===== src/rtl/sub_12_12_bit_pipe_pkg.sv =====
// Shared arithmetic settings for the sliced 12-bit subtractor pipeline.
//   SUB_WIDTH      : default total operand width
//   SUB_SLICE      : default width of one subtractor slice
//   SUB_NUM_SLICES : number of slices making up one operand
package sub_12_12_bit_pipe_pkg;

    localparam int SUB_WIDTH      = 12;
    localparam int SUB_SLICE      = 6;
    localparam int SUB_NUM_SLICES = SUB_WIDTH / SUB_SLICE;

endpackage


===== src/rtl/sub_12_12_bit_pipe_slice.sv =====
// One combinational subtractor slice: {bout, result} = a - b - bin.
// Ports:
//   a, b   : SLICE-bit unsigned operands
//   bin    : borrow in from the less significant slice
//   result : (a - b - bin) mod 2^SLICE
//   bout   : 1 when a < b + bin
module sub_6_6_6_bits
    import sub_12_12_bit_pipe_pkg::*;
#(
    parameter int SLICE = SUB_SLICE
) (
    input  logic [SLICE-1:0] a,
    input  logic [SLICE-1:0] b,
    input  logic             bin,
    output logic [SLICE-1:0] result,
    output logic             bout
);

    // One extra bit wide: a true difference of at least -2^SLICE leaves the
    // extra MSB set exactly when the slice borrows.
    logic [SLICE:0] wide;

    always_comb begin
        wide   = {1'b0, a} - {1'b0, b} - {{SLICE{1'b0}}, bin};
        result = wide[SLICE-1:0];
        bout   = wide[SLICE];
    end

endmodule


===== src/rtl/sub_12_12_bit_pipe.sv =====
// Two-stage pipelined unsigned subtractor: diff = (a - b) mod 2^WIDTH.
// Stage 1 subtracts the low slice and carries the high operand halves plus
// the low borrow; stage 2 subtracts the high slice and holds the result.
// Ports:
//   clk, rst_n           : clock, asynchronous active-low reset
//   in_valid/in_ready    : operand handshake (a, b)
//   out_valid/out_ready  : result handshake (diff, borrow_out)
//   borrow_out           : 1 when a < b unsigned
// WIDTH must equal 2*SLICE.
module sub_12_12_bit_pipe
    import sub_12_12_bit_pipe_pkg::*;
#(
    parameter int WIDTH = SUB_WIDTH,
    parameter int SLICE = SUB_SLICE
) (
    input  logic             clk,
    input  logic             rst_n,
    input  logic             in_valid,
    output logic             in_ready,
    input  logic [WIDTH-1:0] a,
    input  logic [WIDTH-1:0] b,
    output logic             out_valid,
    input  logic             out_ready,
    output logic [WIDTH-1:0] diff,
    output logic             borrow_out
);

    logic             s1_valid;
    logic [SLICE-1:0] s1_d_lo;
    logic             s1_borrow_lo;
    logic [SLICE-1:0] s1_a_hi;
    logic [SLICE-1:0] s1_b_hi;

    logic             s2_valid;
    logic [WIDTH-1:0] s2_diff;
    logic             s2_borrow;

    logic             s2_ready;
    logic             s1_adv;
    logic             accept;

    logic [SLICE-1:0] lo_result;
    logic             lo_bout;
    logic [SLICE-1:0] hi_result;
    logic             hi_bout;

    // Readiness ripples back combinationally from out_ready; there is no skid
    // buffer, so a full pipe stalls the input in the same cycle.
    assign s2_ready = !s2_valid || out_ready;
    assign s1_adv   = s1_valid && s2_ready;
    assign in_ready = !s1_valid || s2_ready;
    assign accept   = in_valid && in_ready;

    sub_6_6_6_bits #(.SLICE(SLICE)) u_slice_lo (
        .a      (a[SLICE-1:0]),
        .b      (b[SLICE-1:0]),
        .bin    (1'b0),
        .result (lo_result),
        .bout   (lo_bout)
    );

    sub_6_6_6_bits #(.SLICE(SLICE)) u_slice_hi (
        .a      (s1_a_hi),
        .b      (s1_b_hi),
        .bin    (s1_borrow_lo),
        .result (hi_result),
        .bout   (hi_bout)
    );

    always_ff @(posedge clk or negedge rst_n) begin
        if (!rst_n) begin
            s1_valid     <= 1'b0;
            s1_d_lo      <= '0;
            s1_borrow_lo <= 1'b0;
            s1_a_hi      <= '0;
            s1_b_hi      <= '0;
        end else begin
            if (in_ready) begin
                s1_valid <= in_valid;
            end
            if (accept) begin
                s1_d_lo      <= lo_result;
                s1_borrow_lo <= lo_bout;
                s1_a_hi      <= a[WIDTH-1:SLICE];
                s1_b_hi      <= b[WIDTH-1:SLICE];
            end
        end
    end

    always_ff @(posedge clk or negedge rst_n) begin
        if (!rst_n) begin
            s2_valid  <= 1'b0;
            s2_diff   <= '0;
            s2_borrow <= 1'b0;
        end else begin
            if (s2_ready) begin
                s2_valid <= s1_valid;
            end
            if (s1_adv) begin
                s2_diff   <= {hi_result, s1_d_lo};
                s2_borrow <= hi_bout;
            end
        end
    end

    assign out_valid  = s2_valid;
    assign diff       = s2_diff;
    assign borrow_out = s2_borrow;

endmodule


===== config.mk =====
export PLATFORM = ihp-sg13g2
export DESIGN_NAME = sub_12_12_bit_pipe
export DESIGN_NICKNAME = d
export VERILOG_FILES = /design/src/rtl/sub_12_12_bit_pipe_pkg.sv /design/src/rtl/sub_12_12_bit_pipe_slice.sv /design/src/rtl/sub_12_12_bit_pipe.sv
export SDC_FILE = /design/constraint.sdc
export NUM_CORES = 1
export LEC_CHECK = 0
export BUFFER_PORTS_ARGS = -buffer_cell sg13g2_buf_4
export CAP_MARGIN = 0
export CORE_ASPECT_RATIO = 1.1
export CORE_MARGIN = 20
export CORE_UTILIZATION = 50
export CTS_BUF_LIST = sg13g2_buf_8
export DETAILED_ROUTE_END_ITERATION = 10
export GPL_TIMING_DRIVEN = 0
export PLACE_DENSITY = 0.83
export REMOVE_ABC_BUFFERS = 1
export SLEW_MARGIN = 20
export SYNTH_ARGS = -nofsm -noshare
export SYNTH_HDL_FRONTEND = slang
export SYNTH_SLANG_ARGS = --single-unit

===== constraint.sdc =====
create_clock -name clk -period 1.8 [get_ports clk]
set_input_delay 0.18 -clock clk [delete_from_list [all_inputs] [get_ports clk]]
set_output_delay 0.18 -clock clk [all_outputs]
set_load 0.02 [all_outputs]

* After elaboration in Yosys (flattened, before gate mapping)
Cells that the tools add are included.
** Storage, ports and cells
- Logic and storage cells :: 17
- Memories :: 0
- Bits in read-only memories :: 0
- Memory bits (writable) :: 0
- Output and inout port bits :: 15
- Bits in latches :: 0
- Bits in registers :: 34
** Cells by class
- Shift operators :: 0
- Order comparisons :: 0
- Equal/unequal tests :: 0
- Multipliers :: 0
- Reductions and logical operators :: 6
- Bitwise gates (word level) :: 0
- Add/sub/neg operators :: 3
- Divide/modulo/power cells :: 0
- Muxes and demuxes :: 0
** Operators with widths (number)
- 6-bit by 6-bit subtractor with 7-bit output :: 2
- 7-bit by 1-bit subtractor with 7-bit output :: 1
- 1-bit logical AND :: 2
- 1-bit logical NOT :: 2
- 1-bit logical OR :: 2

* Logic depth before layout (Yosys ltp)
Gate-level depths: netlist of run 1.
- Depth after elaboration :: 4
- Gate-level depth with buffers :: 7

* Cells and area by module
From an unflattened synthesis of run 1, not the netlist that was laid out.
** Second synthesis, totals
- Cell total of the unflattened synthesis :: 160
- Area total of the unflattened synthesis :: 3269.5 µm²
** Modules (own cells, without submodules)
- sub_12_12_bit_pipe :: instances 1, cells each 76, area each 2409.5 µm²
- sub_6_6_6_bits :: instances 2, cells each 42, area each 430.0 µm²

* Worst setup path after synthesis of run 1
OpenSTA, ideal clock, no wires.
- Kind :: reg2reg
- Start point :: register s2_valid (netlist: out_valid)
- End point :: register s1_a_hi[2]
- Setup time :: 0.122 ns
- Data arrival time :: 1.097 ns
- Setup slack :: 0.581 ns
- Path buffers :: 1
- Cell stages (with the launch flop) :: 5
- Required time :: 1.678 ns
- Clock period less this slack :: 1.219 ns
- Path through :: dfrbpq_1 > nand3b_1 > nand2_1 > buf_1 > mux2_1
** Between the ends
- Cells in the longest elaborated chain, start to end :: 4
** Ends and longest elaborated chain
- from (decl) :: line sub_12_12_bit_pipe.sv:34 : logic s2_valid;
- from (signal assigned) :: line sub_12_12_bit_pipe.sv:97 : s2_valid <= s1_valid;
- 1-bit logical NOT :: line sub_12_12_bit_pipe.sv:49 : assign s2_ready = !s2_valid || out_ready;
- 1-bit logical OR :: line sub_12_12_bit_pipe.sv:49
- 1-bit logical OR :: line sub_12_12_bit_pipe.sv:51 : assign in_ready = !s1_valid || s2_ready;
- via in_ready :: line sub_12_12_bit_pipe.sv:19 : output logic in_ready,
- 1-bit logical AND :: line sub_12_12_bit_pipe.sv:52 : assign accept = in_valid && in_ready;
- to (signal assigned) :: line sub_12_12_bit_pipe.sv:84 : s1_a_hi <= a[WIDTH-1:SLICE];
- to (decl) :: line sub_12_12_bit_pipe.sv:31 : logic [SLICE-1:0] s1_a_hi;
The timed path passes the listed nets, and every way through them passes these cells.
A chain may end at the register's enable or synchronous reset.

* Final worst setup path of run 1
- Start point :: register s2_valid (netlist: out_valid)
- End point :: register s1_b_hi[1]
** Between the ends
- Cells in the longest elaborated chain, start to end :: 4
** Ends and longest elaborated chain
- 1-bit logical NOT :: line sub_12_12_bit_pipe.sv:49
- 1-bit logical OR :: line sub_12_12_bit_pipe.sv:49
- 1-bit logical OR :: line sub_12_12_bit_pipe.sv:51
- 1-bit logical AND :: line sub_12_12_bit_pipe.sv:52
- to (signal assigned) :: line sub_12_12_bit_pipe.sv:85 : s1_b_hi <= b[WIDTH-1:SLICE];
- to (decl) :: line sub_12_12_bit_pipe.sv:32 : logic [SLICE-1:0] s1_b_hi;
Every way passes these cells.

==> results of run 1 <==
## through the flow
stage	cells	worst slack (ns)	area [µm²]	hold WS, ns	util, %
2_1_floorplan	170	0.5350	3153	0.2621	-
3_3_place_gp	212	0.3945	3763	0.2702	62.51
3_5_place_dp	224	0.3793	3850	0.2757	63.95
4_1_cts	239	0.4540	4095	0.1849	68.02
5_1_grt	239	0.3751	4095	0.1884	68.02
6_report	239	0.4854	4095	0.1907	68.02
## state kept, by name (all words and copies together) (netlist names)
register and flops:
borrow_out 1, diff 12, out_valid 1, s1_a_hi 6, s1_b_hi 6, s1_borrow_lo 1, s1_d_lo 6, s1_valid 1
## kinds of logic after synthesis
kind of cell	count (synthesis)
buffers and inverters	12
xor gates and xnor gates	14
and+or+nand+nor	67
muxes	21
DFF	34
AOI/OAI and AO/OA	26
## metal layers
metal | vias up | GRT usage [%] | part of all wire (%)
Metal5 | - | 0 | 0
Metal4 | 0 | 0 | 0.70
Metal3 | 8 | 8.560 | 44
Metal2 | 552 | 13.64 | 55
Metal1 | 751 | - | -
## cell usage after synthesis (2+ instances only)
| library cell | number |
|---|---|
| dfrbpq_1 | 34 |
| mux2_1 | 21 |
| nand2_1 | 17 |
| nand2b_1 | 16 |
| o21ai_1 | 15 |
| xnor2_1 | 9 |
| inv_1 | 8 |
| nor2_1 | 8 |
| nor2b_1 | 8 |
| a21oi_1 | 5 |
| nand3_1 | 5 |
| xor2_1 | 5 |
| buf_1 | 4 |
| a221oi_1 | 3 |
| a21o_1 | 2 |
| and3_1 | 2 |
| nor3_2 | 2 |
| nor4_1 | 2 |
| or2_1 | 2 |
## layout make-up
cell class | instances | area [µm²]
Timing Repair Buffer | 54 | 696.7
Sequential cell | 34 | 1666
Inverter | 8 | 43.55
Multi-Input combinational cell | 128 | 1444
Clock inverter | 6 | 32.66
Fill cell | 298 | 1925
Clock buffer | 9 | 212.3
## worst max-delay path, cell delays in order, from the launching register on
cell and delay [ns]:
dfrbpq_1 0.20, nand3b_1 0.15, nand2_1 0.07, buf_1 0.14
buf_1 0.21, buf_1 0.23, mux2_1 0.20
## final timing paths
check                              to  depth (start not counted)  slack, ns       start
max                        s1_b_hi[1]                          6       0.49   out_valid
min                          s1_valid                          2       0.19    in_valid
max reg2reg                s1_b_hi[1]                          6       0.49   out_valid
min reg2reg                s1_d_lo[2]                          2       0.28  s1_d_lo[2]
max in group asynchronous  s1_b_hi[1]                          4       0.86       rst_n
min in group asynchronous  s1_b_hi[2]                          2       0.37       rst_n
## power groups by stage
stage / clock network [mW] / registers, mW / logic, mW
after floorplan: 0 / 1.38 / 0.247
final: 0.588 / 1.33 / 0.532
after CTS: 0.597 / 1.34 / 0.541
after global placement: 0 / 1.34 / 0.522
after global routing: 0.624 / 1.35 / 0.583
after detailed placement: 0 / 1.34 / 0.541
==> flow_summary_export.csv, run 1 <==
group,metric,value,unit
synth,synthCells,174,
job,max_cap_viol_count,0,
timing,tightestPinTransition,0.3039,ns
timing,fin_crit,1.315,ns
timing,fmaxAchievable,0.7607,GHz
power_and_ir_drop,p_switching,527.8,µW
floorplanning,die_w,116.1,µm
clock_tree,numCtsBuffers,9,
timing,slew_headroom,87.88,%
drt,routed_via_density,5.485,
timing,final-setup-viol-count,0,
drt,wl_metal2,2959,µm
floorplanning,fp.dieH,123.7,µm
power_and_ir_drop,p_comb_share,21.7,%
drt,drc_errors,0,
critical_path,crit_path_max_fanout,8,
worst_hold_path,min_path_type,"input pin to flop",
synth,ys_ff_latch,34,
drt,drt-total-wl,5392,µm
layout,nets,263,
global_route,overflow,0,
place,gp_congestion,0.5382,
global_route,grt_max_degree,9,
drt,routedWlPerCell,22.56,µm
timing,min_period_over_period,73.03,%
floorplanning,start_util,52.86,%
synth,synth_comb_area_leader,"simple AND/OR/NAND/NOR gates",
timing,rsz0062_at_grt,"no",
layout,final_layout_size_suffix_gt1_share,22.59,%
power_and_ir_drop,pwr-share-seq,54.3,%
clock_tree,clock-sinks,34,
floorplanning,die_area,14350,µm²
power_and_ir_drop,p_clk_share,24.0,%
place,dp_hpwl,4413,µm
synth,synthSimpleGateAreaFrac,18.81,%
clock_tree,postCtsHoldBufs,0,
power_and_ir_drop,powerDensity,598.6,nW/µm²
critical_path,crit_path_end_kind,"flop",
synth,seq_area_frac_synth,52.34,%
timing,drv_slew,0,
layout,final_common_cell,"buf_4",
timing,setup_tns,0,ns
floorplanning,io_pins,43,
run_status,status,"finished clean",
power_and_ir_drop,internal-power,1.923,mW
synth,ys.flop_type,"dfrbpq_1",
global_route,grt_pass1_wl,8488,µm
synth,syn_area,3182,µm²
synth,synthMuxAreaShare,11.97,%
place,port_buffers,42,
timing,finClkSkew,0.001714,ns
global_route,antenna_found_initial,0,
power_and_ir_drop,power.leakage,150.2,nW
synth,yosys_warnings,1,
critical_path,critPathRequiredTime,1.85,ns
synth,synth_cell_types,25,
synth,avgSynthCellArea,18.29,µm²
clock_tree,cts_root_buf,"buf_8",
clock_tree,postCtsSetupRepairBufs,0,
layout,areaGrowthSynthToFinish,28.68,%
drt,route.metal3.wl,2393,µm
synth,synth-xor-area-share,6.385,%
drt,drtIter0Drc,57,
clock_tree,cts-resized-gates,0,
drt,vias,1311,
power_and_ir_drop,ir_drop,3580,µV
floorplanning,tap_cells,0,
floorplanning,core-area,6020,µm²
synth,synth-compound-area-share,8.209,%
floorplanning,rows,21,
clock_tree,htreeDepth,3,
layout,mostFrequentLayoutCells,"buf_4 (42), dfrbpq_1 (34), mux2_1 (21)",
synth,synth_area_leaders,"dfrbpq_1 (52%), mux2_1 (12%), nand2b_1 (4.6%), o21ai_1 (4.3%), xnor2_1 (4.1%)",
timing,drv_fanout,0,
clock_tree,tritoncts,"built",
layout,n_antenna_cell,0,
critical_path,cp.arrival,1.36,ns
drt,dr.pass1.iters,4,
drt,ant_nets,0,
clock_tree,cts.path.max_buffers,2,
power_and_ir_drop,sw_frac_of_total,21.53,%
critical_path,critPathKind,"flop to flop",
drt,wl_metal4,38,µm
global_route,grtUsageTotal,5.391,%
synth,yosysTopAreaCellShare,52.34,%
critical_path,cp-start-kind,"flop",
clock_tree,clkLatencyLatePin,0.17,ns
power_and_ir_drop,p_total,2.451,mW
timing,hold_violations,0,
global_route,grt_pass1_vias,1368,
synth,yosys.area.top_type,"dfrbpq_1",
clock_tree,path_clk_slew,0.03,ns
No activity file was read; power rests on OpenSTA's default activity.
==> inputs of run 2 (changes only) <==
ABC_AREA = 1   (was default)
PLACE_DENSITY = 0.86   (was 0.83)
clock period = 1.2 ns   (was 1.8 ns; I/O delays follow)
==> run 2 against run 1 <==
  * Combinational power increased by 71%
  * Clock skew rose by 0.00061 ns
  * Die area is 1.8% lower
  * Global-route usage up 0.10 points
  * Maximum frequency increased by 20%
  * Sequential power increased by 53%
  * Synthesized area shrank 2.7%
  * Critical path depth grew 1
  * Final area fell by 1.4%
  * Final cell count rose by 3.3%
  * Flip-flop and latch count stayed put
  * Largest power group unchanged
==> flow_summary_export.csv, run 2 <==
group,metric,value,unit
global_route,grt_pass1_wl,8265,µm
timing,setup_tns,0,ns
critical_path,critPathKind,"flop to flop",
timing,final-setup-viol-count,0,
global_route,grtUsageTotal,5.492,%
clock_tree,cts.path.max_buffers,2,
power_and_ir_drop,pwr-share-seq,53.2,%
synth,avgSynthCellArea,17.30,µm²
synth,seq_area_frac_synth,53.78,%
clock_tree,clkLatencyLatePin,0.17,ns
layout,fin_cells,247,
synth,synth_cell_types,21,
drt,routed_via_density,5.174,
synth,yosysTopAreaCellShare,53.78,%
global_route,overflow,0,
synth,synthCells,179,
worst_hold_path,min_path_type,"input pin to flop",
layout,areaGrowthSynthToFinish,30.40,%
layout,final_common_cell,"buf_4",
place,dpl.cell_count,229,
layout,nets,271,
place,gp_congestion,0.5108,
synth,synth.most_common_cell,"dfrbpq_1",
synth,ys.flop_type,"dfrbpq_1",
synth,syn_area,3097,µm²
global_route,antenna_found_initial,0,
clock_tree,cts_root_buf,"buf_8",
floorplanning,tap_cells,0,
clock_tree,htreeDepth,3,
drt,wl_metal2,3037,µm
synth,yosys_warnings,1,
power_and_ir_drop,p_switching,875.2,µW
timing,fin_crit,1.098,ns
critical_path,crit_path_max_fanout,8,
synth,synth_area_leaders,"dfrbpq_1 (54%), xnor2_1 (7.0%), mux2_1 (7.0%), a21oi_1 (4.7%), nand2_1 (4.7%)",
drt,wl_metal4,74,µm
clock_tree,clock-sinks,34,
critical_path,rrSetupSlack,0.10,ns
synth,ys_ff_latch,34,
floorplanning,io_pins,43,
timing,setup_ws,0.1017,ns
timing,tightestPinTransition,0.2391,ns
clock_tree,postCtsHoldBufs,0,
global_route,grt_pass1_vias,1336,
critical_path,cp-start-kind,"flop",
floorplanning,die_area,14100,µm²
power_and_ir_drop,sw_frac_of_total,22.96,%
clock_tree,numCtsBuffers,9,
timing,min_period_over_period,91.52,%
drt,dr.pass1.iters,4,
timing,hold_violations,0,
drt,ant_nets,0,
timing,rsz0062_at_grt,"no",
place,dp_hpwl,4134,µm
power_and_ir_drop,p_comb_share,23.8,%
timing,fmaxAchievable,0.9105,GHz
run_status,status,"finished clean",
layout,mostFrequentLayoutCells,"buf_4 (43), dfrbpq_1 (34), inv_1 (20)",
worst_hold_path,min_delay_path_depth,3,
floorplanning,start_util,52.11,%
layout,final_layout_size_suffix_gt1_share,29.55,%
clock_tree,tritoncts,"built",
timing,drv_slew,0,
floorplanning,rows,21,
layout,n_antenna_cell,0,
drt,route.metal3.wl,2133,µm
power_and_ir_drop,p_clk_share,22.9,%
floorplanning,fp.dieH,122.5,µm
critical_path,crit_path_end_kind,"flop",
floorplanning,die_w,115.0,µm
layout,largest_reg_flops,12,
critical_path,critPathRequiredTime,1.24,ns
floorplanning,core-area,5944,µm²
timing,slew_headroom,90.46,%
synth,yosys-top-cells-count,"dfrbpq_1 (34), nand2_1 (20), a21oi_1 (16)",
timing,finClkSkew,0.002323,ns
drt,drt-total-wl,5245,µm
place,port_buffers,42,
critical_path,worst_r2r_path_depth,7,
synth,yosys.area.top_type,"dfrbpq_1",
power_and_ir_drop,internal-power,2.937,mW
critical_path,cp.arrival,1.14,ns
clock_tree,path_clk_slew,0.03,ns
layout,fin_util,67.95,%
place,pre_cts_slack,-0.08290,ns
power_and_ir_drop,powerDensity,943.9,nW/µm²
drt,route.top_layer_used,"Metal4",
drt,routedWlPerCell,21.23,µm
timing,drv_fanout,0,
drt,drtIter0Drc,30,
power_and_ir_drop,ir_drop,4839,µV
drt,drc_errors,0,
drt,vias,1278,
power_and_ir_drop,power.leakage,145.7,nW
global_route,grt_max_degree,9,
job,max_cap_viol_count,0,
[run 2: worst paths after layout]
check | startpoint | end
max reg2reg | out_valid | s1_d_lo[0]
max in group asynchronous | rst_n | diff[5]
min in group asynchronous | rst_n | s1_b_hi[2]
max | out_valid | s1_d_lo[0]
min reg2reg | diff[8] | diff[8]
min | a[9] | s1_a_hi[3]
[run 2: final cells by class]
cell class	instances	area, µm²
timing repair buffer	57	725.8
clock buffer	9	212.3
fill	307	1905
multi-input combinational	124	1301
clock inverter	6	32.66
sequential	34	1666
inverter	17	101.6
[run 2: power groups by stage]
| stage | clock [mW] | combinational (mW) | sequential, mW |
|---|---|---|---|
| final | 0.873 | 0.909 | 2.03 |
| after global routing | 0.935 | 0.999 | 2.05 |
| after CTS | 0.889 | 0.919 | 2.04 |
| after detailed placement | 0 | 0.913 | 2.04 |
| after global placement | 0 | 0.880 | 2.03 |
| after floorplan | 0 | 0.413 | 2.12 |
[run 2: per-stage QoR]
stage / instance area, µm² / power (mW) / hold WS (ns)
floorplan: 3065 / 2.536 / 0.2170
global placement: 3674 / 2.914 / 0.2803
detailed placement: 3761 / 2.957 / 0.2834
CTS: 4006 / 3.844 / 0.1215
global route: 4039 / 3.989 / 0.1305
finish: 4039 / 3.812 / 0.1353
[run 2: cells by family (layout without fill, tap and decap cells)]
kind of cell	count (synthesis)	in the layout	synth area share [%]
muxes	12	12	7.030
and+or+nand+nor	68	68	18.92
buffers and inverters	21	89	4.335
xor gates and xnor gates	15	15	7.030
DFF	34	34	53.78
AOI/OAI and AO/OA	29	29	8.903
[run 2: what timing repair did]
item | 4_1_cts | 5_1_grt
gates resized for setup | 2 | 1
endpoints found under the setup margin | 6 | 6
pin swaps | 0 | 1
setup buffers | 0 | 4
[run 2: routing by layer]
metal,vias to the layer above,track usage (%)
Metal5,-,0
Metal1,740,-
Metal3,15,8.728
Metal2,523,13.64
Metal4,0,0
[run 2: worst max-delay path, stage by stage, from the launching register on]
cell and delay [ns]:
dfrbpq_1 0.20, nand3_1 0.15, nand2_2 0.12, buf_4 0.15, inv_2 0.05, buf_1 0.14
o21ai_1 0.09, o21ai_1 0.07
